==> src/rtl/retire_ctrl_pkg.sv <==
// Shared retirement types: ROB exit packet, retire FSM state type and default widths.
`default_nettype none

package retire_ctrl_pkg;

   localparam int RC_N               = 3;
   localparam int RC_PHYS_REG_IDX_SZ = 6;
   localparam int RC_ARCH_REG_BITS   = 5;

   typedef logic [1:0] retire_state_t;

   localparam retire_state_t RS_RUN    = 2'd0;
   localparam retire_state_t RS_FLUSH  = 2'd1;
   localparam retire_state_t RS_HALTED = 2'd2;

   typedef struct packed {
      logic                          complete;
      logic                          mispredict;
      logic                          halt;
      logic                          has_dest;
      logic [RC_ARCH_REG_BITS-1:0]   arch_dest;
      logic [RC_PHYS_REG_IDX_SZ-1:0] t;
      logic [RC_PHYS_REG_IDX_SZ-1:0] t_old;
   } ROB_EXIT_PACKET;

   // An entry that redirects or stops the machine closes the retire group.
   function automatic logic ends_group(input ROB_EXIT_PACKET p);
      return p.mispredict | p.halt;
   endfunction

endpackage

`default_nettype wire

==> src/rtl/retire_scan.sv <==
// Combinational in-order prefix scan: which head lanes retire this cycle, and how many.
`default_nettype none

module retire_scan #(
   parameter int N               = 3,
   parameter int NUM_SCALAR_BITS = $clog2(N+1)
) (
   input  logic                       enable,
   input  logic [N-1:0]               complete,
   input  logic [N-1:0]               stop,
   input  logic [NUM_SCALAR_BITS-1:0] outputs_valid,
   output logic [N-1:0]               retire_mask,
   output logic [NUM_SCALAR_BITS-1:0] count
);

   logic alive;

   always_comb begin
      retire_mask = '0;
      count       = '0;
      alive       = enable;
      for (int i = 0; i < N; i++) begin
         if (alive && (NUM_SCALAR_BITS'(i) < outputs_valid) && complete[i]) begin
            retire_mask[i] = 1'b1;
            count          = count + NUM_SCALAR_BITS'(1);
            // A retiring mispredict/halt still retires, but nothing younger follows it.
            alive          = !stop[i];
         end else begin
            alive = 1'b0;
         end
      end
   end

endmodule

`default_nettype wire

==> src/rtl/retire_ctrl.sv <==
// In-order retirement controller: retire count, free-list/arch-map commit, flush and halt sequencing.
`default_nettype none

module retire_ctrl
   import retire_ctrl_pkg::*;
#(
   parameter int N               = RC_N,
   parameter int NUM_SCALAR_BITS = $clog2(N+1),
   parameter int PHYS_REG_BITS   = RC_PHYS_REG_IDX_SZ,
   parameter int ARCH_REG_BITS   = RC_ARCH_REG_BITS
) (
   input  logic                       clock,
   input  logic                       reset,
   input  ROB_EXIT_PACKET             rob_outputs [N],
   input  logic [NUM_SCALAR_BITS-1:0] outputs_valid,
   input  logic                       ext_stall,
   output logic [NUM_SCALAR_BITS-1:0] num_retiring,
   output logic [N-1:0]               free_valid,
   output logic [PHYS_REG_BITS-1:0]   free_tag [N],
   output logic [N-1:0]               amt_wr_en,
   output logic [ARCH_REG_BITS-1:0]   amt_wr_idx [N],
   output logic [PHYS_REG_BITS-1:0]   amt_wr_tag [N],
   output logic                       flush,
   output logic                       halted,
   output logic [31:0]                retired_count
);

   retire_state_t state;
   retire_state_t state_next;

   logic [N-1:0] complete_vec;
   logic [N-1:0] stop_vec;
   logic [N-1:0] halt_vec;
   logic [N-1:0] misp_vec;
   logic [N-1:0] has_dest_vec;
   logic [N-1:0] retire_mask;
   logic         scan_enable;

   always_comb begin
      complete_vec = '0;
      stop_vec     = '0;
      halt_vec     = '0;
      misp_vec     = '0;
      has_dest_vec = '0;
      for (int i = 0; i < N; i++) begin
         complete_vec[i] = rob_outputs[i].complete;
         stop_vec[i]     = ends_group(rob_outputs[i]);
         halt_vec[i]     = rob_outputs[i].halt;
         misp_vec[i]     = rob_outputs[i].mispredict;
         has_dest_vec[i] = rob_outputs[i].has_dest;
      end
   end

   // Reset gating here keeps every combinational commit output quiet during reset.
   assign scan_enable = (state == RS_RUN) && !ext_stall && !reset;

   retire_scan #(
      .N               (N),
      .NUM_SCALAR_BITS (NUM_SCALAR_BITS)
   ) u_scan (
      .enable        (scan_enable),
      .complete      (complete_vec),
      .stop          (stop_vec),
      .outputs_valid (outputs_valid),
      .retire_mask   (retire_mask),
      .count         (num_retiring)
   );

   assign free_valid = retire_mask & has_dest_vec;
   assign amt_wr_en  = retire_mask & has_dest_vec;

   always_comb begin
      for (int i = 0; i < N; i++) begin
         free_tag[i]   = PHYS_REG_BITS'(rob_outputs[i].t_old);
         amt_wr_idx[i] = ARCH_REG_BITS'(rob_outputs[i].arch_dest);
         amt_wr_tag[i] = PHYS_REG_BITS'(rob_outputs[i].t);
      end
   end

   // The scan stops at the first mispredict/halt, so at most one such lane can be in the mask.
   always_comb begin
      state_next = state;
      case (state)
         RS_RUN: begin
            if (|(retire_mask & halt_vec))
               state_next = RS_HALTED;
            else if (|(retire_mask & misp_vec))
               state_next = RS_FLUSH;
         end
         RS_FLUSH:  state_next = RS_RUN;
         RS_HALTED: state_next = RS_HALTED;
         default:   state_next = RS_RUN;
      endcase
   end

   always_ff @(posedge clock) begin
      if (reset) begin
         state         <= RS_RUN;
         flush         <= 1'b0;
         halted        <= 1'b0;
         retired_count <= '0;
      end else begin
         state         <= state_next;
         flush         <= (state_next == RS_FLUSH);
         halted        <= (state_next == RS_HALTED);
         retired_count <= retired_count + 32'(num_retiring);
      end
   end

endmodule

`default_nettype wire

==> config.mk <==
export PLATFORM = ihp-sg13g2
export DESIGN_NAME = retire_ctrl
export DESIGN_NICKNAME = d
export VERILOG_FILES = /design/src/rtl/retire_ctrl_pkg.sv /design/src/rtl/retire_scan.sv /design/src/rtl/retire_ctrl.sv
export SDC_FILE = /design/constraint.sdc
export NUM_CORES = 1
export LEC_CHECK = 0
export ABC_AREA = 1
export BUFFER_PORTS_ARGS = -buffer_cell sg13g2_buf_2
export CORE_AREA = 35 35 120 143
export CTS_CLUSTER_SIZE = 8
export DETAILED_ROUTE_END_ITERATION = 10
export DIE_AREA = 0 0 155 178
export GPL_TIMING_DRIVEN = 0
export PLACE_DENSITY = 0.76
export SETUP_SLACK_MARGIN = 0.1
export SYNTH_ARGS = -nofsm -noshare
export SYNTH_HDL_FRONTEND = slang
export SYNTH_SLANG_ARGS = --single-unit
==> constraint.sdc <==
create_clock -name clock -period 6.18 [get_ports clock]
set_input_delay 0.618 -clock clock [delete_from_list [all_inputs] [get_ports clock]]
set_output_delay 0.618 -clock clock [all_outputs]
set_load 0.03 [all_outputs]
### Word level (Yosys, flattened, before mapping)

Cells that the tools add are included.

* add/sub/neg operators: 3
* multipliers: 0
* div/mod/pow operators: 0
* magnitude comparators: 3
* equality and inequality tests: 3
* shifts and indexed selects: 0
* multiplexer cells: 11
* bitwise logic cells: 5
* reductions and logical operators: 15

Operator list (number)
* $add 32x2->32: 1
* $and 3x3->3: 3
* $logic_and 1x1->1: 8
* $mux 2: 4
* $mux 1: 6
* $reduce_or 3->1: 2
* $eq 2x2->1 const B: 2
* $logic_not 1->1: 4
* $lt 1x2->1 const A: 2
* $pmux 2 s2: 1
* $add 1x1->2 const B: 1
* $add 2x1->2 const B: 1
* $eq 2x1->1 const B: 1
* $logic_not 2->1: 1
* $lt 2x2->1 const A: 1
* $or 1x1->1: 2

* register bits: 36
* latch bits: 0
* memory bits (writable): 0
* memory bits (read-only): 0
* input bits: 68
* word-level logic and storage cells: 44
* memories kept: 0

### Longest topological paths before layout

Gate-level depths: netlist of the first run.

* word-level depth: 18
* depth in mapped cells: 20
* gate-level depth less buffers: 20

### Cells and area by module

Synthesis of the first run repeated with hierarchy kept, for this count alone.

* cells, all modules: 260
* area total of the unflattened synthesis: 3451.0 um^2

By module, submodules not included
* retire_ctrl: instances 1, cells an instance 243, area an instance 3309.5 um^2
* retire_scan: instances 1, cells an instance 17, area an instance 141.5 um^2

### Worst setup path after synthesis of the first run

Ideal clock, no wire load.

* path type: in2reg
* start point: in reset
* end point: reg retired_count[31]
* library setup time: 120 ps
* data arrival time: 2793 ps
* path slack: 3267 ps
* stages: 19
* buffers on the path: 0
* cell sequence: inv_4 > nand3b_1 > nor2_2 > nand2_2 > nor2b_2 > a21oi_2 > nor3_2 > nand4_1 > nor3_2 > nand4_1 > nor3_2 > nand4_1 > nor3_2 > nand4_1 > nor3_2 > nand3_1 > nand2_1 > nand2_1 > nor2b_1

* word-level cells in the longest chain between the ends: 12
* elaborated cells between the ends (all ways): 16
* classes of those cells: add/sub (3); mux (5); reduce/logical (8)

Ends and longest elaborated chain
* from (decl): RTL line retire_ctrl.sv:13 `input logic reset,`
* branches (longest 12 deep; another with $add 32x2->32)
* to (signal assigned): RTL line retire_ctrl.sv:106 `retired_count <= retired_count + 32'(num_retiring);`
* to (decl): RTL line retire_ctrl.sv:25 `output logic [31:0] retired_count`

Several ways; the timed one is not identified.
A chain may end at the register's enable or synchronous reset.

### Final worst setup path of the first run

Same ends and word-level chain as after synthesis.

==> metrics.md, run 1 <==
| Metric | Value |
|---|---|
| Reg-to-reg endpoint | retired_count[31]$_SDFF_PP0_ |
| RSZ-0062 raised after global routing | false |
| Post-Route Utilization | 0.560 |
| Post-layout min period | approximately 3300 ps |
| Worst Hold Path EP | retired_count[30]$_SDFF_PP0_ |
| Drt pass-1 iters | 4 |
| Worst Reg2Reg Path Length in Cells | 19 |
| Worst R2R Setup Slack | roughly 3200 ps |
| Commonest non-fill, non-tap cell in the layout | buf_2 |
| Synth Instances | ~260 |
| Max-fanout violation count | 0 |
| Setup violators final | 0 |
| CTS tree | done |
| HP Start | retired_count[30]$_SDFF_PP0_ |
| Seq cells post-synth | 34 |
| Clk pin slew, worst setup/hold paths | 40 ps |
| Leakage | 257 nW |
| Reg2reg start | flush$_SDFF_PP0_ |
| Share of cells above drive strength 1 | 0.312 |
| Mapped Area | 3450 µm² |
| Root buffer cell | buf_4 |
| Core region area | 8670 µm² |
| Vias | 1862 |
| GPL Wtd Cong | 0.596 |
| Wl on Metal2 | 7070 µm |
| Vias in the first global route | 1900 |
| Post-synth cell types | 24 |
| Nets | about 480 |
| Post-synthesis simple-gate area fraction | 0.304 |
| Initial antenna violation count | 0 |
| CTS Buffer Depth | 2 |
| Largest net degree at the start of global routing | 9 |
| Compound-Gate Fraction of Synth Area | 0.0363 |
| H-Tree Depth | 3 |
| Drt total wl | 12400 µm |
| Total number of yosys warnings | 1 |
| Layout area overhead | 41.0% |
| Worst setup EP type | flop |
| Pins Over Slew Limit | 0 |
| Die height | between 150 and 200 µm |
| Clock sink total | 34 |
| Post-CTS Setup Inserts | 0 |
| Post-DP HPWL | 11200 µm |
| Final Cell Area | 4860 µm² |
| CP Launch Type | input port |
| Most frequent cells in the layout | buf_2, buf_1, nor2_1, inv_1 |
| DIE WIDTH | 155 µm |
| Total Power | 0.461 mW |
| DR WL Metal4 | 17 µm |
| Buffers on Ports | 109 |
| CTS Hold Bufs | 0 |
| Maxcap violations | 0 |
| Tightest Hold Check Type | reg2reg |
| Outcome | completed |
| Placed cell areas | roughly 4700 µm² |
| Largest family of logic cells by synthesized area | simple AND/OR/NAND/NOR gates |
| Max frequency | 0.303 GHz |
| Metal3 wire length | 5300 µm |
| Placed Instances | 402 |
| Seq/Total Area, Yosys | 0.483 |
| Drt drc | 0 |
| Crit share post-route | 0.534 |
| Row Count | 27 |
| Pwr dens | between 90 and 100 nW/µm² |
| I/O pin cnt | 161 |
| Mux contribution to synthesized area | 0 |
| Number of hold violations in the final report | 0 |
| CP max FO | 5 |
| Hold Path Cell Cnt | 2 |
| Initial core utilization | 0.397 |
| Initial DRC count | 86 |
| Tap cell count | 0 |
| Post-CTS sizing | 0 |
| Grt ovf | 0 |
| Slew Limit Headroom | 0.896 |
| Maximum vdd drop | 0.562 mV |
| Vias per inst | about 4.5 |
| Sum Neg Setup Slack | 0 ps |
| ANT cells | 0 |
| Post-route ant nets | 0 |
| Cts bufs inserted | 9 |
| XOR/XNOR share of the synthesized area | 0 |
| Worst slew pin tran | 261 ps |
| Clock latency on the worst-skew pair | approximately 230 ps |
| Clock Skews | 3.96 ps |
| Post-DR wirelength/cell | 29.7 µm |
| Die ar. | between 20000 and 30000 µm² |
| Syn_area_per_cell | 13.4 µm² |
| Critical Path AT | 3410 ps |
| Final Non-Filler Cells | approximately 420 |
| GRT Overall Usage | 0.0583 |
| Worst EP required | 6290 ps |
| First-pass GRT wire length | 16300 µm |
| WS Path Type | in2reg |
-- stage by stage --
step                      setup WS (ps)  hold slack, ps
final                              2880             300
after global routing               2450             312
after CTS                          2860             302
after detailed placement           2630             289
after global placement             2720             289
after floorplan                    3270             359
-- worst max-delay path: stages --
cell	delay, ps
buf_2	80
inv_4	40
nand3b_1	100
nor2_2	150
nand2_2	90
nor2b_2	100
a21oi_2	100
nor3_2	150
nand4_1	220
nor3_2	170
nand4_1	220
nor3_2	190
nand4_1	230
nor3_2	180
nand4_1	270
nor3_2	200
nand3_1	150
nand2_1	60
nand2_1	50
nor2b_1	40
-- layer usage --
metal | GRT usage | up-vias | part of all wire
Metal3 | 0.0888 | 10 | 0.43
Metal2 | 0.151 | 786 | 0.57
Metal5 | 0 | - | 0
Metal1 | - | 1066 | -
Metal4 | 0 | 0 | 0.0014
-- kinds of logic (layout without fill, tap and decap cells) --
group                  count (synthesis)  count (layout)
other                                  1              34
AOI/OAI and AO/OA                     13              13
and+or+nand+nor                      119             119
buffers and inverters                 90             217
DFF                                   34              34
-- area by class of cell --
class | count | area (µm²)
inverter | 33 | 185
tie | 34 | 247
timing repair buffer | 112 | 1010
buffer | 57 | 414
multi-input combinational | 132 | 1170
clock inverter | 6 | 32.7
fill | 531 | 3810
clock buffer | 9 | 131
sequential | 34 | 1670
-- sequential cells by signal, summed over array words and instances (netlist names) --
signal         flops
halted             1
retired_count     32
flush              1
-- worst max-delay path by stage --
| stage | startpoint | end | slack [ps] | cells past startpoint |
|---|---|---|---|---|
| after floorplan | reset | retired_count[31]$_SDFF_PP0_ | 3270 | 19 |
| after global placement | reset | retired_count[31]$_SDFF_PP0_ | 2720 | 20 |
| after detailed placement | reset | retired_count[31]$_SDFF_PP0_ | 2630 | 20 |
| after global routing | reset | retired_count[31]$_SDFF_PP0_ | 2450 | 20 |
| after CTS | reset | retired_count[31]$_SDFF_PP0_ | 2860 | 20 |
| final | reset | retired_count[31]$_SDFF_PP0_ | 2880 | 20 |
-- cells in the mapped netlist (all sizes together) --
| cell type | number | area, µm² |
|---|---|---|
| nor2b | 9 | 85.3 |
| and3 | 1 | 12.7 |
| dfrbpq | 34 | 1670 |
| and2 | 3 | 27.2 |
| nand3 | 2 | 18.1 |
| nand2b | 4 | 36.3 |
| a21oi | 7 | 68.9 |
| inv | 33 | 185 |
| o21ai | 5 | 45.4 |
| tiehi | 1 | 7.26 |
| buf | 57 | 414 |
| nand4 | 5 | 54.4 |
| nand2 | 22 | 167 |
| nand3b | 1 | 12.7 |
| nor2 | 39 | 287 |
| a22oi | 1 | 10.8 |
| nor4 | 1 | 21.8 |
| nor3 | 32 | 327 |
-- where the power goes --
part	internal (mW)	total, mW	switching, mW
sequential	0.298	0.298	0.000300
clock	0.0562	0.110	0.0538
combinational	0.0191	0.0526	0.0334
Power figures use the tool's default switching activity.
==> run 2: changes to the inputs <==
--- a/config.mk
+++ b/config.mk
@@ -7,10 +7,10 @@
 export LEC_CHECK = 0
 export ABC_AREA = 1
 export BUFFER_PORTS_ARGS = -buffer_cell sg13g2_buf_2
-export CORE_AREA = 35 35 120 143
+export CORE_AREA = 35 35 122 146
 export CTS_CLUSTER_SIZE = 8
 export DETAILED_ROUTE_END_ITERATION = 10
-export DIE_AREA = 0 0 155 178
+export DIE_AREA = 0 0 157 181
 export GPL_TIMING_DRIVEN = 0
 export PLACE_DENSITY = 0.76
 export SETUP_SLACK_MARGIN = 0.1
==> constraint.sdc (replaced) <==
create_clock -name clock -period 3 [get_ports clock]
set_input_delay 0.3 -clock clock [delete_from_list [all_inputs] [get_ports clock]]
set_output_delay 0.3 -clock clock [all_outputs]
set_load 0.03 [all_outputs]
==> run 2 against run 1 <==
Wire length is 0.78% higher. Power is 110% higher. Setup slack worse by 2600 ps. Critical endpoint unchanged.
==> metrics.md, run 2 (synthesized netlist as in run 1, its figures left out) <==
| Metric | Value |
|---|---|
| Pins Over Slew Limit | 0 (unchanged) |
| Post-Route Utilization | 0.549 (was 0.560) |
| Biggest regs | retired_count (32), flush (1), halted (1) (unchanged) |
| Commonest non-fill, non-tap cell in the layout | buf_2 (unchanged) |
| Post-DR wirelength/cell | 28.3 µm (was 29.7 µm) |
| Slew Limit Headroom | 0.908 (was 0.896) |
| Cell Chain, Critical Path | nor2_2 > o21ai_1 > nor2_2 > nand2_2 > nor2b_2 > a21oi_2 > nor3_2 > nand4_1 > nor3_2 > nand4_1 > buf_2 > nor3_2 > nand4_1 > buf_4 > nor3_2 > nand4_1 > buf_2 > nor3_2 > nand3_1 > nand2_1 > nand2_1 > nor2b_1 (was buf_2 > inv_4 > nand3b_1 > nor2_2 > nand2_2 > nor2b_2 > a21oi_2 > nor3_2 > nand4_1 > nor3_2 > nand4_1 > nor3_2 > nand4_1 > nor3_2 > nand4_1 > nor3_2 > nand3_1 > nand2_1 > nand2_1 > nor2b_1) |
| Maximum vdd drop | 2.32 mV (was 0.562 mV) |
| CTS Buffer Depth | 2 (unchanged) |
| Number of hold violations in the final report | 0 (unchanged) |
| Most used cell, CP | nor3_2 (unchanged) |
| Tightest Hold Check Type | in2reg (was reg2reg) |
| Initial core utilization | 0.375 (was 0.397) |
| Row Count | 28 (was 27) |
| Vias per inst | 4.37 (was 4.47) |
| Metal4 Usage GRT | 0 (unchanged) |
| Sum Neg Setup Slack | 0 ps (unchanged) |
| Die ar. | 28400 µm² (was 27600 µm²) |
| Buffers on Ports | 109 (unchanged) |
| CTS tree | done (unchanged) |
| Wl on Metal2 | 6860 µm (was 7070 µm) |
| Vias in the first global route | 1842 (was 1900) |
| Clock sink total | 34 (unchanged) |
| Worst path slowest cell | dfrbpq_1 (was nand4_1) |
| DIE WIDTH | 157 µm (was 155 µm) |
| Clk pin slew, worst setup/hold paths | 40 ps (about the same) |
| Most frequent cells in the layout | buf_2, buf_1, inv_1 (was buf_2, buf_1, nor2_1, inv_1) |
| Worst R2R Setup Slack | 300 ps (was 3190 ps) |
| Post-DP HPWL | 11100 µm (was 11200 µm) |
| Worst EP required | 3100 ps (was 6290 ps) |
| WS Path Type | reg2reg (was in2reg) |
| Tap cell count | 0 (unchanged) |
| I/O pin cnt | 161 (unchanged) |
| First-pass GRT wire length | 16100 µm (was 16300 µm) |
| Register area | 1670 µm² (unchanged) |
| Nets | 505 (was 481) |
| Die height | 181 µm (was 178 µm) |
| Grt ovf | 0 (unchanged) |
| CTS Hold Bufs | 0 (unchanged) |
| H-Tree Depth | 3 (unchanged) |
| GPL Wtd Cong | 0.630 (was 0.596) |
| CP Launch Type | flop (was input port) |
| Max FFs per register | 32 (unchanged) |
| Reg-to-reg endpoint | retired_count[31]$_SDFF_PP0_ (unchanged) |
| Critical Path AT | 2800 ps (was 3410 ps) |
| Worst Reg2Reg Path Length in Cells | 22 (was 19) |
| Layout area overhead | 46.6% (was 41.0%) |
| CP max FO | 5 (unchanged) |
| Clock latency on the worst-skew pair | 220 ps (was 230 ps) |
| Initial DRC count | 46 (was 86) |
| Drt drc | 0 (unchanged) |
| Filler instances | 550 (was 531) |
| Setup crit end | retired_count[31]$_SDFF_PP0_ (unchanged) |
| Crit share post-route | 0.900 |
| HP Start | rob_outputs[19] (was retired_count[30]$_SDFF_PP0_) |
| CP peak stage delay | 200 ps (was 270 ps) |
| Multi-input gate area | 1180 µm² (was 1170 µm²) |
| Top reg by flops | retired_count (unchanged) |
| Core region area | 9200 µm² (was 8670 µm²) |
| Clock Skews | 5.84 ps (was 3.96 ps) |
| Final Non-Filler Cells | 441 (was 417) |
| Pwr dens | 188 nW/µm² (was 94.9 nW/µm²) |
| Maxcap violations | 0 (unchanged) |
| GRT Metal3 Usage | 0.0884 (was 0.0888) |
| Initial antenna violation count | 0 (unchanged) |
| Worst slew pin tran | 230 ps (was 261 ps) |
| Metal2 GRT Util | 0.140 (was 0.151) |
| Max frequency | approximately 0.37 GHz |
| Total Power | 0.952 mW (was 0.461 mW) |
| GRT Max-Usage Layer | Metal2 (unchanged) |
| Root buffer cell | buf_4 (unchanged) |
| Post-layout min period | 2700 ps |
| Outcome | completed (unchanged) |
| Vias | 1926 (was 1862) |
| Max-fanout violation count | 0 (unchanged) |
| Share of cells above drive strength 1 | 0.306 (was 0.312) |
| Worst setup EP type | flop (unchanged) |
| Metal3 wire length | 5530 µm (was 5300 µm) |
| Placed Instances | 402 (unchanged) |
| GRT Overall Usage | 0.0559 (was 0.0583) |
| ANT cells | 0 (unchanged) |
| Reg2reg start | flush$_SDFF_PP0_ (unchanged) |
| Cts bufs inserted | 9 (unchanged) |
| Setup violators final | 0 (unchanged) |
| RSZ-0062 raised after global routing | false (unchanged) |
| Leakage | 279 nW (was 257 nW) |
| Minimum hold slack | 246 ps (was 300 ps) |
| Drt pass-1 iters | 4 (unchanged) |
| Drt total wl | 12500 µm (was 12400 µm) |
| DR WL Metal4 | 99 µm (was 17 µm) |
| Largest net degree at the start of global routing | 9 (unchanged) |
| Worst setup startpoint | flush$_SDFF_PP0_ (was reset) |
| Post-route ant nets | 0 (unchanged) |
[run 2: worst min-delay path by stage]
stage	end	slack [ps]	depth (start not counted)
final	flush$_SDFF_PP0_	250	3
after global routing	flush$_SDFF_PP0_	240	3
after CTS	flush$_SDFF_PP0_	230	3
after detailed placement	retired_count[30]$_SDFF_PP0_	300	2
after global placement	retired_count[30]$_SDFF_PP0_	290	2
after floorplan	retired_count[30]$_SDFF_PP0_	360	2
[run 2: final cells by class]
cell class,instances,area share
tie cells,34,0.0489
inverters,33,0.0366
clock buffers,9,0.0259
repair buffers,136,0.237
flip-flops and latches,34,0.330
multi-input cells,132,0.234
clock inverters,6,0.00647
plain buffers,57,0.0819
[run 2: power by group]
part           total [mW]  internal [mW]  switching (mW)
sequential          0.614          0.614        0.000710
combinational       0.109         0.0397          0.0692
clock               0.228          0.116           0.112
[run 2: routing by layer]
layer,share of wire,vias to the layer above
Metal1,-,1109
Metal2,0.55,804
Metal3,0.44,13
Metal4,0.0079,0
Metal5,0,-
[run 2: worst max-delay path: cells and delay by family, from the launching register on]
| family | cells | cell delay (ps) |
|---|---|---|
| simple gates | 17 | 1870 |
| compound gates | 2 | 150 |
| flops | 1 | 200 |
| buf+inv | 3 | 340 |
[run 2: per-stage QoR]
step	area, µm²	setup slack [ps]
final	5050	300
after global routing	5050	49.8
after CTS	4880	102
after detailed placement	4700	-199
after global placement	4670	-145
after floorplan	3690	405
[run 2: timing repair]
item,in CTS,in global routing
setup endpoints to repair,3,8
pin swaps,1,13
setup buffers,2,22
gates resized for setup,0,2
gates cloned,0,0
==> run 3: changes to the inputs <==
--- a/config.mk
+++ b/config.mk
@@ -5,14 +5,13 @@
 export SDC_FILE = /design/constraint.sdc
 export NUM_CORES = 1
 export LEC_CHECK = 0
-export ABC_AREA = 1
 export BUFFER_PORTS_ARGS = -buffer_cell sg13g2_buf_2
-export CORE_AREA = 35 35 122 146
+export CORE_AREA = 35 35 124 149
 export CTS_CLUSTER_SIZE = 8
 export DETAILED_ROUTE_END_ITERATION = 10
-export DIE_AREA = 0 0 157 181
+export DIE_AREA = 0 0 159 184
 export GPL_TIMING_DRIVEN = 0
-export PLACE_DENSITY = 0.76
+export PLACE_DENSITY = 0.77
 export SETUP_SLACK_MARGIN = 0.1
 export SYNTH_ARGS = -nofsm -noshare
 export SYNTH_HDL_FRONTEND = slang
==> run 3 against run 2 <==
Register-to-register slack improved by 1200 ps. Die area rose by 3.0%. Wire length rose by 7.7%. Critical path type is now reg2out. Clock power barely moved. Highest routed layer is now Metal5. Count of clock-buffer cells in the layout did not move. Synthesized area rose by 11%. Sequential cell count did not move. Combinational power barely moved.
==> metrics.md, run 3 <==
| Metric | Value |
|---|---|
| Worst Hold Path EP | halted$_SDFF_PP0_ (was flush$_SDFF_PP0_) |
| Worst slack at placement | 1320 ps (was -199 ps) |
| Cts bufs inserted | 9 (unchanged) |
| Die height | 184 µm (was 181 µm) |
| Tap cell count | 0 (unchanged) |
| WS Path Type | reg2out (was reg2reg) |
| Clk pin slew, worst setup/hold paths | 40 ps (about the same) |
| Post-CTS Setup Inserts | 0 (was 2) |
| Synth top cells by count | buf_1, dfrbpq_1, nor2_1 (was buf_1, nor2_1, dfrbpq_1) |
| Clock latency on the worst-skew pair | 220 ps (about the same) |
| First-pass GRT wire length | 18900 µm (was 16100 µm) |
| Mapped Area | 3830 µm² (was 3450 µm²) |
| Worst Slack Setup Final | 1320 ps (was 300 ps) |
| Pins Over Slew Limit | 0 (unchanged) |
| Top reg by flops | retired_count (unchanged) |
| ANT cells | 0 (unchanged) |
| Most frequent cell after synthesis | buf_1 (unchanged) |
| CTS Hold Bufs | 0 (unchanged) |
| Root buffer cell | buf_4 (unchanged) |
| Tightest Hold Check Type | in2reg (unchanged) |
| Cell taking the most area after synthesis | dfrbpq_1 (unchanged) |
| DIE WIDTH | 159 µm (was 157 µm) |
| Maxcap violations | 0 (unchanged) |
| Core region area | 9730 µm² (was 9200 µm²) |
| Post-Route Utilization | 0.540 (was 0.549) |
| CTS tree | done (unchanged) |
| Nets | 493 (was 505) |
| Post-layout min period | 1680 ps (was 2700 ps) |
| CP max FO | 6 (was 5) |
| Post-synth cell types | 29 (was 24) |
| Slew Limit Headroom | 0.893 (was 0.908) |
| CP Launch Type | flop (unchanged) |
| Initial core utilization | 0.394 (was 0.375) |
| Clock Skews | 2.74 ps (was 5.84 ps) |
| Vias per inst | 5.06 (was 4.37) |
| Reg2reg start | retired_count[5]$_SDFF_PP0_ (was flush$_SDFF_PP0_) |
| Die ar. | 29300 µm² (was 28400 µm²) |
| Commonest non-fill, non-tap cell in the layout | buf_2 (unchanged) |
| Worst R2R Setup Slack | 1510 ps (was 300 ps) |
| I/O pin cnt | 161 (unchanged) |
| Vias | 2171 (was 1926) |
| Row Count | 29 (was 28) |
| Hold Path Cell Cnt | 2 (was 3) |
| Worst EP required | 2700 ps (was 3100 ps) |
| Buffers on Ports | 108 (was 109) |
| CTS Buffer Depth | 2 (unchanged) |
| GPL Wtd Cong | 0.613 (was 0.630) |
| Setup violators final | 0 (unchanged) |
| Crit share post-route | 0.560 (was 0.900) |
| Layout area overhead | 37.2% (was 46.6%) |
| HP Start | reset (was rob_outputs[19]) |
| Total Power | 0.957 mW (was 0.952 mW) |
| Synth Instances | 267 (was 257) |
| Critical Path AT | 1380 ps (was 2800 ps) |
| Ys flop type | dfrbpq_1 (unchanged) |
| Synth top area share | 0.434 (was 0.483) |
| Max-fanout violation count | 0 (unchanged) |
| Biggest regs | retired_count (32), flush (1), halted (1) (unchanged) |
| Number of hold violations in the final report | 0 (unchanged) |
| Seq/Total Area, Yosys | 0.434 (was 0.483) |
| Grt ovf | 0 (unchanged) |
| Maximum vdd drop | 1.38 mV (was 2.32 mV) |
| Leakage | 298 nW (was 279 nW) |
| Syn_area_per_cell | 14.4 µm² (was 13.4 µm²) |
| Vias in the first global route | 2162 (was 1842) |
| Worst Reg2Reg Path Length in Cells | 6 (was 22) |
| Sum Neg Setup Slack | 0 ps (unchanged) |
| Largest cells by area after synthesis | dfrbpq_1, buf_1, xnor2_1 (was dfrbpq_1, buf_1, nor2_1) |
| Largest net degree at the start of global routing | 9 (unchanged) |
| GRT Overall Usage | 0.0624 (was 0.0559) |
| Initial DRC count | 123 (was 46) |
| RSZ-0062 raised after global routing | false (unchanged) |
| Worst slew pin tran | 268 ps (was 230 ps) |
| Most frequent cells in the layout | buf_2, buf_1, dfrbpq_1, tiehi, nor2_1 (was buf_2, buf_1, inv_1) |
| Outcome | completed (unchanged) |
| Worst setup EP type | output pin (was flop) |
| Post-DP HPWL | 11800 µm (was 11100 µm) |
| Max frequency | 0.595 GHz (was 0.370 GHz) |
| Reg-to-reg endpoint | retired_count[22]$_SDFF_PP0_ (was retired_count[31]$_SDFF_PP0_) |
| Drt drc | 0 (unchanged) |
| Drt pass-1 iters | 5 (was 4) |
| Post-route ant nets | 0 (unchanged) |
| Drt total wl | 13400 µm (was 12500 µm) |
| Max FFs per register | 32 (unchanged) |
| Post-DR wirelength/cell | 31.3 µm (was 28.3 µm) |
| Initial antenna violation count | 0 (unchanged) |
| Share of cells above drive strength 1 | 0.287 (was 0.306) |
| Clock sink total | 34 (unchanged) |
| H-Tree Depth | 3 (unchanged) |
| Pwr dens | 182 nW/µm² (was 188 nW/µm²) |
| Seq cells post-synth | 34 (unchanged) |
| Total number of yosys warnings | 1 (unchanged) |
| Post-CTS sizing | 0 (unchanged) |
## run 3: changes by cell type in the layout (fill, tap and decap cells not counted), sizes merged, moves of 5 or more
cell    delta
or2        +5
nor3      -20
nand2     -13
inv       -20
nand3b     +5
nor2       -6
xnor2     +22
buf       -17
nand3      +6
nor4      +10
## run 3: cells by family after synthesis
kind of cell	Yosys count	synth area share
simple gates	109	0.269
buf+inv	75	0.140
flops	34	0.434
xor+xnor	25	0.0947
compound gates	22	0.0549
mux	1	0.00473
other cells	1	0.00189
## run 3: layer usage
metal | track usage | part of all wire | vias to the layer above | wire length, µm
Metal1 | - | - | 1149 | -
Metal2 | 0.150 | 0.50 | 964 | 6770
Metal3 | 0.103 | 0.47 | 54 | 6340
Metal4 | 0.00271 | 0.025 | 4 | 330
Metal5 | 0 | 0.00030 | - | 4
## run 3: power breakdown
part	switching (mW)	internal, mW
Clock	0.114	0.116
Sequential	0.00115	0.614
Combinational	0.0711	0.0406
## run 3: worst max-delay path by stage
stage | slack [ps] | cells past startpoint | start | end
final | 1320 | 6 | flush$_SDFF_PP0_ | free_valid[2]
after global routing | 1160 | 6 | halted$_SDFF_PP0_ | free_valid[2]
after CTS | 1300 | 6 | flush$_SDFF_PP0_ | free_valid[2]
after detailed placement | 1320 | 9 | outputs_valid[1] | retired_count[11]$_SDFF_PP0_
after global placement | 1350 | 7 | rob_outputs[62] | free_valid[2]
after floorplan | 1270 | 6 | reset | free_valid[2]
## run 3: stage by stage
stage | hold WS (ps) | instance area (µm²) | instances
2_1_floorplan | 370 | 4070 | 300
3_3_place_gp | 271 | 5050 | 408
3_5_place_dp | 282 | 5100 | 414
4_1_cts | 242 | 5260 | 429
5_1_grt | 225 | 5260 | 429
6_report | 250 | 5260 | 429
## run 3: area by class of cell
class / instances / area (µm²)
tie: 34 / 247
clock inverter: 6 / 32.7
multi-input combinational: 157 / 1620
fill: 585 / 4470
inverter: 13 / 70.8
timing repair buffer: 114 / 1020
clock buffer: 9 / 131
sequential: 34 / 1670
buffer: 62 / 466
## run 3: worst max-delay path: stages, from the launching register on
cell and delay, ps:
dfrbpq_1 200, nor3_2 120, nand3_1 260, nor2b_1 210
and3_1 180, buf_1 70, buf_2 110
